$ cat config.mk
export PLATFORM = asap7
export DESIGN_NAME = mem_arbiter
export DESIGN_NICKNAME = d
export VERILOG_FILES = /design/src/rtl/mem_arb_pkg.sv /design/src/rtl/mem_arb_rsp.sv /design/src/rtl/mem_arbiter.sv
export SDC_FILE = /design/constraint.sdc
export NUM_CORES = 1
export LEC_CHECK = 0
export BUFFER_PORTS_ARGS = -buffer_cell BUFx2_ASAP7_75t_R
export CORE_MARGIN = 3
export CORE_UTILIZATION = 43
export CORNER = WC
export CTS_BUF_LIST = BUFx16f_ASAP7_75t_R
export DETAILED_ROUTE_END_ITERATION = 7
export HOLD_SLACK_MARGIN = 5.0
export PLACE_DENSITY = 0.75
export SYNTH_ARGS = -nofsm -noshare
export SYNTH_HDL_FRONTEND = slang
export SYNTH_SLANG_ARGS = --single-unit
$ cat constraint.sdc
# times in ps, capacitances in fF
create_clock -name clk -period 370 [get_ports clk]
set_clock_uncertainty 20 [all_clocks]
set_input_delay 18.5 -clock clk [delete_from_list [all_inputs] [get_ports clk]]
set_output_delay 18.5 -clock clk [all_outputs]
set_load 5 [all_outputs]
$ cat src/rtl/mem_arb_pkg.sv
// mem_arb_pkg: shared types and defaults for the unified-SRAM arbiter.
//   owner_e          : who owns the SRAM read data returning this cycle
//   STARVE_LIMIT_DEF : default number of data-won conflicts before a fetch is forced
package mem_arb_pkg;

    localparam int STARVE_LIMIT_DEF = 4;

    typedef enum logic [1:0] {
        NONE    = 2'd0,
        INST_RD = 2'd1,
        DATA_RD = 2'd2,
        DATA_WR = 2'd3
    } owner_e;

endpackage

$ cat src/rtl/mem_arb_rsp.sv
// mem_arb_rsp: response routing for the unified SRAM.
// Records which requester was granted last cycle (owner) and steers the
// returning SRAM read data to that port; each port keeps its last returned
// word in a hold register between responses.
//   clk, resetn          : clock, synchronous active-low reset
//   i_inst_gnt/data_gnt  : grants issued this cycle
//   i_data_wen           : data byte enables (0 = read)
//   i_sram_rdata         : SRAM read data for last cycle's access
//   o_inst_*/o_data_*    : per-port rvalid and held read data
module mem_arb_rsp
    import mem_arb_pkg::*;
(
    input  logic        clk,
    input  logic        resetn,
    input  logic        i_inst_gnt,
    input  logic        i_data_gnt,
    input  logic [3:0]  i_data_wen,
    input  logic [31:0] i_sram_rdata,
    output logic        o_inst_rvalid,
    output logic [31:0] o_inst_rdata,
    output logic        o_data_rvalid,
    output logic [31:0] o_data_rdata
);

    owner_e      r_owner;
    owner_e      w_owner_nxt;
    logic [31:0] r_inst_hold;
    logic [31:0] r_data_hold;
    logic        w_inst_rv;
    logic        w_data_rv;

    always_comb begin
        w_owner_nxt = NONE;
        if (i_inst_gnt)
            w_owner_nxt = INST_RD;
        else if (i_data_gnt)
            w_owner_nxt = (i_data_wen == 4'b0000) ? DATA_RD : DATA_WR;
    end

    always_ff @(posedge clk) begin
        if (!resetn) begin
            r_owner     <= NONE;
            r_inst_hold <= '0;
            r_data_hold <= '0;
        end else begin
            r_owner <= w_owner_nxt;
            if (r_owner == INST_RD) r_inst_hold <= i_sram_rdata;
            if (r_owner == DATA_RD) r_data_hold <= i_sram_rdata;
        end
    end

    // Outputs are gated by resetn so they read 0 from the very first reset
    // cycle, not only after the synchronous clear has taken effect.
    assign w_inst_rv     = resetn && (r_owner == INST_RD);
    assign w_data_rv     = resetn && (r_owner == DATA_RD);
    assign o_inst_rvalid = w_inst_rv;
    assign o_data_rvalid = w_data_rv;

    // In the response cycle the live SRAM word is presented directly; it is
    // captured into the hold register at the end of that cycle.
    assign o_inst_rdata = !resetn ? '0 : (w_inst_rv ? i_sram_rdata : r_inst_hold);
    assign o_data_rdata = !resetn ? '0 : (w_data_rv ? i_sram_rdata : r_data_hold);

endmodule

$ cat src/rtl/mem_arbiter.sv
// mem_arbiter: fixed-priority arbiter (data over fetch) for one unified SRAM,
// with a starvation counter that forces a fetch grant after STARVE_LIMIT
// consecutive conflict cycles won by data.
//   clk, resetn                  : clock, synchronous active-low reset
//   inst_req/addr -> inst_gnt    : fetch request / grant
//   inst_rvalid/rdata            : fetch response (data held between responses)
//   data_req/wen/addr/wdata      : load/store request, data_gnt grant
//   data_rvalid/rdata            : load response (data held between responses)
//   sram_en/wen/addr/wdata       : SRAM command, driven in the grant cycle
//   sram_rdata                   : SRAM read data, one cycle after a read
module mem_arbiter
    import mem_arb_pkg::*;
#(
    parameter int STARVE_LIMIT = STARVE_LIMIT_DEF
) (
    input  logic        clk,
    input  logic        resetn,
    input  logic        inst_req,
    input  logic [31:0] inst_addr,
    output logic        inst_gnt,
    output logic        inst_rvalid,
    output logic [31:0] inst_rdata,
    input  logic        data_req,
    input  logic [3:0]  data_wen,
    input  logic [31:0] data_addr,
    input  logic [31:0] data_wdata,
    output logic        data_gnt,
    output logic        data_rvalid,
    output logic [31:0] data_rdata,
    output logic        sram_en,
    output logic [3:0]  sram_wen,
    output logic [31:0] sram_addr,
    output logic [31:0] sram_wdata,
    input  logic [31:0] sram_rdata
);

    logic [3:0] r_starve_cnt;
    logic       w_starve_max;
    logic       w_inst_gnt;
    logic       w_data_gnt;

    assign w_starve_max = (r_starve_cnt == 4'(STARVE_LIMIT));

    // Data normally wins; a fetch that has waited STARVE_LIMIT conflicts wins.
    assign w_data_gnt = resetn && data_req && !(inst_req && w_starve_max);
    assign w_inst_gnt = resetn && inst_req && !w_data_gnt;

    assign inst_gnt = w_inst_gnt;
    assign data_gnt = w_data_gnt;

    always_ff @(posedge clk) begin
        if (!resetn || !inst_req || w_inst_gnt)
            r_starve_cnt <= '0;
        else if (w_data_gnt && !w_starve_max)
            r_starve_cnt <= r_starve_cnt + 4'd1;
    end

    always_comb begin
        sram_en    = 1'b0;
        sram_wen   = 4'b0000;
        sram_addr  = '0;
        sram_wdata = '0;
        if (w_inst_gnt) begin
            sram_en   = 1'b1;
            sram_addr = inst_addr;
        end else if (w_data_gnt) begin
            sram_en    = 1'b1;
            sram_wen   = data_wen;
            sram_addr  = data_addr;
            sram_wdata = data_wdata;
        end
    end

    mem_arb_rsp u_rsp (
        .clk           (clk),
        .resetn        (resetn),
        .i_inst_gnt    (w_inst_gnt),
        .i_data_gnt    (w_data_gnt),
        .i_data_wen    (data_wen),
        .i_sram_rdata  (sram_rdata),
        .o_inst_rvalid (inst_rvalid),
        .o_inst_rdata  (inst_rdata),
        .o_data_rvalid (data_rvalid),
        .o_data_rdata  (data_rdata)
    );

endmodule

==> results of run 1 <==
[registers in the layout (all words and copies together), names as in the netlist]
register	count
u_rsp.r_data_hold	32
u_rsp.r_inst_hold	32
r_starve_cnt	4
u_rsp.r_owner	2
[through the flow]
step / util (%) / TNS, ps
global placement: 52.7 / -885
global route: 65.5 / -10017
finish: 65.5 / -8404
detailed placement: 52.7 / -970
floorplan: - / -186
CTS: 63.7 / -8280
[cell type report]
| class | instances | area (µm²) | area share, % |
|---|---|---|---|
| Timing Repair Buffer | 339 | 38.5 | 38.4 |
| Inverter | 69 | 3.19 | 3.19 |
| Clock inverter | 4 | 0.248 | 0.247 |
| Multi-Input combinational cell | 285 | 31.3 | 31.3 |
| Tap cell | 90 | 2.62 | 2.62 |
| Sequential cell | 70 | 20.4 | 20.4 |
| Clock buffer | 12 | 3.85 | 3.84 |
[repair_timing]
action	CTS	global route
endpoints found under the hold margin	4	0
pin swaps	58	40
resized for setup	375	65
cloned	13	8
hold buffers	1	0
endpoints found under the setup margin	134	172
setup buffers	11	6
[power by group through the flow]
stage                     registers, mW  clock network, mW  logic (mW)
after floorplan                   0.203                  0       0.142
after global placement            0.204                  0       0.174
after detailed placement          0.204                  0       0.175
after CTS                         0.200              0.257       0.224
after global routing              0.200              0.264       0.242
final                             0.199              0.256       0.235
[placed cells by master, fill, tap and decap left out, types with 2 or more instances in the layout]
cell type             count
DFFHQNx1_ASAP7_75t_R     68
BUFx3_ASAP7_75t_R        50
BUFx2_ASAP7_75t_R       145
INVx2_ASAP7_75t_R         3
DFFHQNx2_ASAP7_75t_R      2
OR3x1_ASAP7_75t_R        65
AND3x1_ASAP7_75t_R       41
BUFx6f_ASAP7_75t_R      116
BUFx12f_ASAP7_75t_R      23
AND2x2_ASAP7_75t_R        4
BUFx16f_ASAP7_75t_R      12
BUFx4f_ASAP7_75t_R        4
XOR2x2_ASAP7_75t_R        2
AO33x2_ASAP7_75t_R       32
OA211x2_ASAP7_75t_R     128
AND2x4_ASAP7_75t_R        2
INVx1_ASAP7_75t_R        67
[worst min-delay path, cell delays in order]
cell and delay [ps]:
BUFx2_ASAP7_75t_R 21, OR3x1_ASAP7_75t_R 23, OA211x2_ASAP7_75t_R 33
[metal layers]
layer / share of wire [%] / global-route usage, % / up-vias / routed length, µm
M1: - / - / 2411 / -
M2: 27 / 14.7 / 3472 / 765
M3: 39 / 15.3 / 743 / 1120
M4: 23 / 10.1 / 168 / 651
M5: 11 / 5.58 / 0 / 304
M6: 0 / 0 / 0 / 0
M7: 0 / 0 / - / 0
[cells by family (layout without fill, tap and decap cells)]
logic type             count (synthesis)  in the layout
flip-flops                            70             70
AO/OA/AOI/OAI                        165            165
AND/OR/NAND/NOR                      118            118
buffers and inverters                259            424
XOR/XNOR                               2              2
[path summary, 6_finish.rpt]
kind,slack [ps],start,end
worst max-delay path,-77,r_starve_cnt[3]$_SDFFE_PP0P_,sram_addr[29]
worst min-delay path,15,sram_rdata[26],u_rsp.r_data_hold[26]$_SDFFE_PN0P_
worst max register to register,-8,u_rsp.r_owner[0]$_SDFF_PN0_,u_rsp.r_inst_hold[25]$_SDFFE_PN0P_
worst min register to register,94,u_rsp.r_data_hold[8]$_SDFFE_PN0P_,u_rsp.r_data_hold[8]$_SDFFE_PN0P_
==> results.yml, run 1 <==
outcome:
  run_status: "complete, but fails checks"
  failed_checks: "negative setup slack"
flow_run:
  max_cap_violations: 0
global_route:
  maximum_number_of_pins_on_one_net_before_global_route_repair: 72
  grt_first_pass_wirelength_um: 3840
  via_count_of_the_first_global_routing_pass: 6218
  grt_usage_pct: 9.09
  grt.overflow.total: 0
routing:
  drt_via_density: 7.82
  vias: 6794
  wl_per_cell_um: 3.27
  routed_wl_um: 2840
  drt_first_iter_violations: 181
  dr.pass1.iters: 4
  drtAntennaViolNets: 0
  remaining_drc_errors: 0
clock_tree:
  tritoncts_num_sinks: 70
  cts_inserted_buffers: 9
  cts.path.max_buffers: 2
  cts_htree_levels: 3
  clkTransAtPathRegs_ps: 16
  cts_root_buffer: "BUFx16f_ASAP7_75t_R"
  worst_skew_pair.late_latency_ps: 64
  cts_tree: "built"
placement:
  place_worst_setup_slack_ps: -19.9
  dpl.cell_count: 818
  routabilityCongestion: 0.621
  port_buffers: 272
  hpwl_um: 2030
  postPlaceCellArea_um2: 80.6
cells_and_area:
  drive_gt1_share_pct: 68.4
  finalNonFillerCells: 869
  design_area_um2: 100
  final_nets: 910
  nFillCells: 718
  antenna-diode-count: 0
  area_delta_synth_final_pct: 45.6
sta:
  fmaxAchievable_mhz: 2240
  max_slew_margin_pct: 47.0
  finalCritPeriodShare_pct: 121
  hold_slack_ps: 15.2
  timing_max_transition_violations_final: 0
  fin_hold_viols: 0
  timing.final.setup_violations: 150
  finalWorstPathRequiredPeriod_ps: 447
  fin_ws_ps: -77.1
  transition_time_at_the_pin_with_the_least_slew_margin_ps: 170
  rsz0062_at_grt: "yes"
floorplan:
  coreArea_um2: 153
  core.rowCount: 45
  die-area_um2: 348
  boundaryPins: 273
  die_height_um: 18.6
  horizontal_die_dimension_um: 18.6
  floorplan.initialDensity_pct: 45.0
synthesis:
  synth_most_common_cell: "BUFx2_ASAP7_75t_R"
  synth_comb_area_leader: "compound AO/OA/AOI/OAI gates"
  synthesis.instances: 614
  synth-async-reset-ratio_pct: 0
  yosysWarnings: 1
  syn-num-nets: 750
  synthXorXnorAreaFrac_pct: 0.466
  synth-compound-area-share_pct: 29.6
  simple_logic_cell_fraction_of_the_synthesized_area_pct: 15.2
  ys_seq_area_share_pct: 29.7
  netlist_top_cells_area: "DFFHQNx1_ASAP7_75t_R (30%), OA211x2_ASAP7_75t_R (22%), BUFx2_ASAP7_75t_R (19%), OR3x1_ASAP7_75t_R (8.3%), AO33x2_ASAP7_75t_R (6.8%)"
  post_synth_fa_ha_maj_area_fraction_pct: 0
  synth_top_area_share_pct: 29.7
  ys_dominant_reg_cell: "DFFHQNx1_ASAP7_75t_R"
  yosys.area.top_type: "DFFHQNx1_ASAP7_75t_R"
  synth.top_cells.by_count: "BUFx2_ASAP7_75t_R (183), OA211x2_ASAP7_75t_R (128), DFFHQNx1_ASAP7_75t_R (70)"
  netlist-cell-type-count: 22
  syn_area_per_cell_um2: 0.112
  postSynthRegisterBits: 70
  syn-cell-area_um2: 68.8
worst_setup_path:
  critical_path.most_common_cell: "BUFx6f_ASAP7_75t_R"
  worst_setup_path_start_kind: "flop"
  crit_slowest_cell: "DFFHQNx1_ASAP7_75t_R"
  max_stage_delay_ps: 91
  biggest_fanout_along_the_worst_timing_path: 21
  worst_path_dominant_cell_family: "simple AND/OR/NAND/NOR gates"
  required_ps: 332
  cp-end-kind: "primary output"
  cp_num_cells: 5
  timing.setup.critical_path_class: "flop to primary output"
  rr_worst_depth: 6
  critPathArrivalTime_ps: 409
  critical_path_buf_inv_count: 2
  timing.critical_path.cells: "NAND2x2 -> OR4x2 -> BUFx6f -> AO33x2 -> BUFx6f"
power:
  sw_frac_of_total_pct: 28.1
  portion_of_total_power_attributed_to_the_clock_network_pct: 37.1
  total_switching_power_mw: 0.194
  worst_vdd_drop_v: 0.00290
  cell_internal_pwr_mw: 0.494
  p_per_area_nw_per_um2: 6890
  p_comb_share_pct: 34.0
  power.share.sequential_pct: 28.9
  static-leakage-power_nw: 1740
  total_power_mw: 0.690
worst_hold_path:
  hold_path_depth: 3
  worstHoldPathType: "input port to flop"
No activity file was read; power rests on OpenSTA's default activity.
==> run 2, diff against run 1 <==
==> constraint.sdc (replaced) <==
# times in ps, capacitances in fF
create_clock -name clk -period 370 [get_ports clk]
set_clock_uncertainty 20 [all_clocks]
set_input_delay 74 -clock clk [delete_from_list [all_inputs] [get_ports clk]]
set_output_delay 74 -clock clk [all_outputs]
set_load 5 [all_outputs]
==> run 2 against run 1 <==
The run still ends with negative setup slack unresolved. Power decreased by 3.2%. Wire length up 0.81%. Worst setup slack got worse by 56 ps. Non-clock buffer count increased by 24. Utilization is 3.0 points higher. Largest power group is now combinational logic.
==> results.yml, run 2 (synthesis gave the netlist of run 1 again) <==
outcome:
  run_status: "complete, but fails checks"
  failed_checks: "negative setup slack"
sta:
  timing_max_transition_violations_final: 0
  finalCritPeriodShare_pct: 136
  fin_hold_viols: 0
  rsz0062_at_grt: "yes"
  timing.final.setup_violations: 143
  fin_ws_ps: -133
  hold_slack_ps: 64.9
  transition_time_at_the_pin_with_the_least_slew_margin_ps: 126
  max_slew_margin_pct: 60.6
  finalWorstPathRequiredPeriod_ps: 503
  fmaxAchievable_mhz: 1990
power:
  total_switching_power_mw: 0.191
  sw_frac_of_total_pct: 28.7
  static-leakage-power_nw: 1900
  p_comb_share_pct: 36.4
  p_per_area_nw_per_um2: 6370
  portion_of_total_power_attributed_to_the_clock_network_pct: 33.7
  power.share.sequential_pct: 29.9
  cell_internal_pwr_mw: 0.474
  total_power_mw: 0.668
  worst_vdd_drop_v: 0.00304
placement:
  hpwl_um: 2120
  routabilityCongestion: 0.627
  postPlaceCellArea_um2: 82.8
  port_buffers: 272
worst_setup_path:
  rr_worst_depth: 8
  ff2ff_setup_slack_ps: -6
  cp-end-kind: "primary output"
  timing.setup.critical_path_class: "flop to primary output"
  worst_r2r_start: "u_rsp.r_owner[1]$_SDFF_PP0_"
  crit-reg2reg-capture: "u_rsp.r_data_hold[21]$_SDFFE_PN0P_"
  worst_setup_path_start_kind: "flop"
  worstSetupStartpoint: "r_starve_cnt[3]$_SDFFE_PP0P_"
  critPathArrivalTime_ps: 409
  required_ps: 276
  biggest_fanout_along_the_worst_timing_path: 11
worst_hold_path:
  hold_end: "u_rsp.r_owner[0]$_SDFF_PN0_"
  worstHoldPathType: "input port to flop"
  hold_path_depth: 4
  holdCritStartpoint: "data_req"
routing:
  dr_wl_m3_um: 1080
  routed_wl_um: 2870
  wl_m2_um: 774
  wl_per_cell_um: 3.21
  dr.pass1.iters: 4
  drt_first_iter_violations: 317
  vias: 6785
  drt_via_density: 7.59
  drtAntennaViolNets: 0
  remaining_drc_errors: 0
  wl_m4_um: 567
clock_tree:
  cts_root_buffer: "BUFx16f_ASAP7_75t_R"
  ctsHoldBuffers: 0
  worst_skew_pair.late_latency_ps: 63
  cts_tree: "built"
  tritoncts_num_sinks: 70
  cts_inserted_buffers: 9
  clkTransAtPathRegs_ps: 14
  cts.path.max_buffers: 2
  cts_htree_levels: 3
global_route:
  grt.overflow.total: 0
  via_count_of_the_first_global_routing_pass: 6441
  grt_first_pass_wirelength_um: 3950
  maximum_number_of_pins_on_one_net_before_global_route_repair: 69
  grt_usage_pct: 9.38
floorplan:
  coreArea_um2: 153
  floorplan.initialDensity_pct: 45.0
  boundaryPins: 273
  horizontal_die_dimension_um: 18.6
  core.rowCount: 45
  die_height_um: 18.6
  die-area_um2: 348
cells_and_area:
  seqCellArea_um2: 20.4
  design_area_um2: 105
  mostFrequentLayoutCells: "BUFx2_ASAP7_75t_R (157), BUFx6f_ASAP7_75t_R (156), OA211x2_ASAP7_75t_R (128)"
  final_nets: 935
  antenna-diode-count: 0
  nFillCells: 699
  drive_gt1_share_pct: 72.8
  reg_top3: "u_rsp.r_data_hold: 32 flops, u_rsp.r_inst_hold: 32 flops, r_starve_cnt: 4 flops"
  multi_input_comb_area_um2: 32.0
  area_delta_synth_final_pct: 52.3
  most_frequent_standard_cell_in_the_layout_excluding_fill_and_tap_cells: "BUFx2_ASAP7_75t_R"
flow_run:
  max_cap_violations: 0
[run 2: final cells by class]
| cell class | instances | share of cell area (%) |
|---|---|---|
| multi-input combinational | 286 | 30.6 |
| sequential | 70 | 19.5 |
| clock inverter | 6 | 0.320 |
| inverter | 69 | 3.08 |
| tap | 90 | 2.51 |
| clock buffer | 10 | 3.06 |
| timing repair buffer | 363 | 40.9 |
[run 2: what timing repair did]
action / 4_1_cts / 5_1_grt
pin swaps: 52 / 44
gates resized for setup: 421 / 92
gates cloned: 17 / 3
endpoints found under the setup margin: 136 / 174
setup buffers: 27 / 8
[run 2: power by group through the flow]
stage          clock network [mW]  logic, mW  registers (mW)
6_report                    0.225      0.243           0.199
5_1_grt                     0.232      0.251           0.200
4_1_cts                     0.226      0.235           0.200
3_5_place_dp                    0      0.180           0.204
3_3_place_gp                    0      0.178           0.204
2_1_floorplan                   0      0.167           0.203
[run 2: how the worst max path moves through the flow]
stage	to
detailed placement	sram_addr[6]
finish	sram_wdata[18]
floorplan	sram_addr[28]
CTS	sram_addr[6]
global placement	sram_wdata[30]
global route	sram_wdata[23]
[run 2: stage by stage]
| step | instances | utilization (%) | worst slack [ps] | TNS (ps) |
|---|---|---|---|---|
| floorplan | 614 | - | -61.4 | -4514 |
| global placement | 833 | 54.1 | -75.8 | -8157 |
| detailed placement | 833 | 54.1 | -78.8 | -8409 |
| CTS | 893 | 66.6 | -134 | -17106 |
| global route | 894 | 68.5 | -146 | -17945 |
| finish | 894 | 68.5 | -133 | -16349 |
[run 2: metal layers]
metal	GRT usage [%]	part of all wire [%]	vias up
M5	8.38	15	4
M1	-	-	2462
M6	0.211	0.21	2
M3	14.8	38	645
M4	8.82	20	187
M2	15.3	27	3485
M7	0	0	-
[run 2: worst max-delay path, stage by stage, from the launching register on]
cell and delay, ps:
DFFHQNx1_ASAP7_75t_R 92, NAND2x2_ASAP7_75t_R 19, OR4x2_ASAP7_75t_R 85, BUFx6f_ASAP7_75t_R 43
BUFx2_ASAP7_75t_R 39, AND3x2_ASAP7_75t_R 32, BUFx4f_ASAP7_75t_R 33
==> run 3, diff against run 2 <==
- CORE_UTILIZATION: 43 -> 40
- PLACE_DENSITY: 0.75 -> 0.71
- SKIP_CTS_REPAIR_TIMING: unset -> 1
==> run 3 against run 2 <==
The flow still finishes with violations (negative setup slack). Via count is 4.2% lower. Combinational power is 14% lower. Fmax is 0.81% lower. Utilization is 12 points lower. Critical path depth stayed put. Worst hold slack worse by 9.4 ps. Critical endpoint is now sram_addr[25]. Largest cell class unchanged.
==> results.yml, run 3 (synthesis gave the netlist of run 1 again) <==
worst_setup_path:
  timing.critical_path.cells: "BUFx3 -> AND2x2 -> AO31x2 -> BUFx6f -> AO33x2 -> BUFx3"
  cp-end-kind: "primary output"
  worst_r2r_start: "u_rsp.r_owner[0]$_SDFF_PN0_"
  worst_setup_path_start_kind: "flop"
  critical_path_buf_inv_count: 3
  required_ps: 276
  worstSetupStartpoint: "r_starve_cnt[0]$_SDFFE_PP0P_"
  crit_slowest_cell: "DFFHQNx1_ASAP7_75t_R"
  critPathArrivalTime_ps: 413
  worst_path_dominant_cell_family: "buffers and inverters"
  worstSetupEndpoint: "sram_addr[25]"
  ff2ff_setup_slack_ps: 6
  critical_path.most_common_cell: "BUFx3_ASAP7_75t_R"
  timing.setup.critical_path_class: "flop to primary output"
  biggest_fanout_along_the_worst_timing_path: 24
  max_stage_delay_ps: 92
  rr_worst_depth: 6
  crit-reg2reg-capture: "u_rsp.r_inst_hold[17]$_SDFFE_PN0P_"
  cp_num_cells: 6
sta:
  transition_time_at_the_pin_with_the_least_slew_margin_ps: 92.4
  hold_slack_ps: 55.5
  timing_max_transition_violations_final: 0
  rsz0062_at_grt: "yes"
  fin_ws_ps: -137
  fin_hold_viols: 0
  timing.final.setup_violations: 137
  finalCritPeriodShare_pct: 137
  finalWorstPathRequiredPeriod_ps: 507
  max_slew_margin_pct: 71.1
  fmaxAchievable_mhz: 1970
clock_tree:
  cts.path.max_buffers: 2
  tritoncts_num_sinks: 70
  cts_inserted_buffers: 9
  worst_skew_pair.late_latency_ps: 65
  cts_htree_levels: 3
  cts_tree: "built"
  cts_root_buffer: "BUFx16f_ASAP7_75t_R"
  clkTransAtPathRegs_ps: 15
power:
  total_switching_power_mw: 0.187
  power.share.sequential_pct: 30.7
  p_comb_share_pct: 32.0
  total_power_mw: 0.650
  portion_of_total_power_attributed_to_the_clock_network_pct: 37.3
  static-leakage-power_nw: 1530
  p_per_area_nw_per_um2: 6910
  cell_internal_pwr_mw: 0.462
  worst_vdd_drop_v: 0.00262
  sw_frac_of_total_pct: 28.7
global_route:
  via_count_of_the_first_global_routing_pass: 5936
  grt_first_pass_wirelength_um: 3650
  grt.overflow.total: 0
  grt_usage_pct: 8.18
  maximum_number_of_pins_on_one_net_before_global_route_repair: 49
routing:
  remaining_drc_errors: 0
  drt_first_iter_violations: 273
  dr.pass1.iters: 4
  vias: 6500
  drtAntennaViolNets: 0
  dr_wl_m3_um: 1000
  wl_m2_um: 753
  wl_m4_um: 557
  wl_per_cell_um: 3.13
  drt_via_density: 7.52
  routed_wl_um: 2710
placement:
  hpwl_um: 2160
  dpl.cell_count: 835
  port_buffers: 272
  routabilityCongestion: 0.640
floorplan:
  boundaryPins: 273
  core.rowCount: 47
  floorplan.initialDensity_pct: 41.5
  coreArea_um2: 166
  die_height_um: 19.1
  die-area_um2: 365
  horizontal_die_dimension_um: 19.1
cells_and_area:
  reg_top3: "u_rsp.r_data_hold: 32 flops, u_rsp.r_inst_hold: 32 flops, r_starve_cnt: 4 flops"
  drive_gt1_share_pct: 71.8
  most_frequent_standard_cell_in_the_layout_excluding_fill_and_tap_cells: "BUFx2_ASAP7_75t_R"
  nFillCells: 878
  finalNonFillerCells: 864
  final_nets: 901
  antenna-diode-count: 0
  area_delta_synth_final_pct: 36.7
  mostFrequentLayoutCells: "BUFx2_ASAP7_75t_R (160), OA211x2_ASAP7_75t_R (128), BUFx3_ASAP7_75t_R (98)"
  finalCoreUtilization_pct: 56.7
outcome:
  run_status: "complete, but fails checks"
  failed_checks: "negative setup slack"
flow_run:
  max_cap_violations: 0
worst_hold_path:
  worstHoldPathType: "input port to flop"
  hold_path_depth: 3
==> run 3: worst register-to-register path, stage by stage, from the launching register on <==
cell	delay, ps
DFFHQNx2_ASAP7_75t_R	103
BUFx6f_ASAP7_75t_R	42
INVx8_ASAP7_75t_R	22
AND2x4_ASAP7_75t_R	43
BUFx6f_ASAP7_75t_R	38
BUFx2_ASAP7_75t_R	38
OA211x2_ASAP7_75t_R	37
==> run 3: worst min path at each step <==
stage | startpoint | to | slack [ps]
floorplan | inst_req | r_starve_cnt[1]$_SDFFE_PP0P_ | 57
global placement | u_rsp.r_inst_hold[12]$_SDFFE_PN0P_ | u_rsp.r_inst_hold[12]$_SDFFE_PN0P_ | 93
detailed placement | u_rsp.r_inst_hold[12]$_SDFFE_PN0P_ | u_rsp.r_inst_hold[12]$_SDFFE_PN0P_ | 93
CTS | inst_req | r_starve_cnt[1]$_SDFFE_PP0P_ | 53
global route | inst_req | r_starve_cnt[1]$_SDFFE_PP0P_ | 55
finish | inst_req | r_starve_cnt[2]$_SDFFE_PP0P_ | 55
==> run 3: per-layer routing <==
metal / vias to the layer above / track usage [%]
M1: 2393 / -
M2: 3231 / 13.9
M3: 662 / 12.2
M4: 204 / 8.08
M5: 6 / 7.35
M6: 4 / 0
M7: - / 0
==> run 3: layout make-up <==
class,instances,area (µm²),area share [%]
Multi-Input combinational cell,285,31.7,33.7
Inverter,69,3.19,3.39
Clock buffer,11,3.53,3.75
Tap cell,94,2.74,2.91
Sequential cell,70,20.4,21.7
Timing Repair Buffer,330,32.1,34.1
Clock inverter,5,0.335,0.357
==> run 3: stage by stage <==
step	TNS (ps)	worst slack, ps	instance area [µm²]
2_1_floorplan	-4514	-61.4	75.1
3_3_place_gp	-7683	-76.4	82.7
3_5_place_dp	-8037	-81.2	82.7
4_1_cts	-17902	-154	86.6
5_1_grt	-17898	-146	94.1
6_report	-16427	-137	94.1
==> run 3: power by group through the flow <==
stage	sequential [mW]	clock (mW)	combinational [mW]
global placement	0.204	0	0.179
global route	0.200	0.252	0.216
finish	0.199	0.243	0.208
detailed placement	0.204	0	0.181
CTS	0.200	0.245	0.182
floorplan	0.203	0	0.167
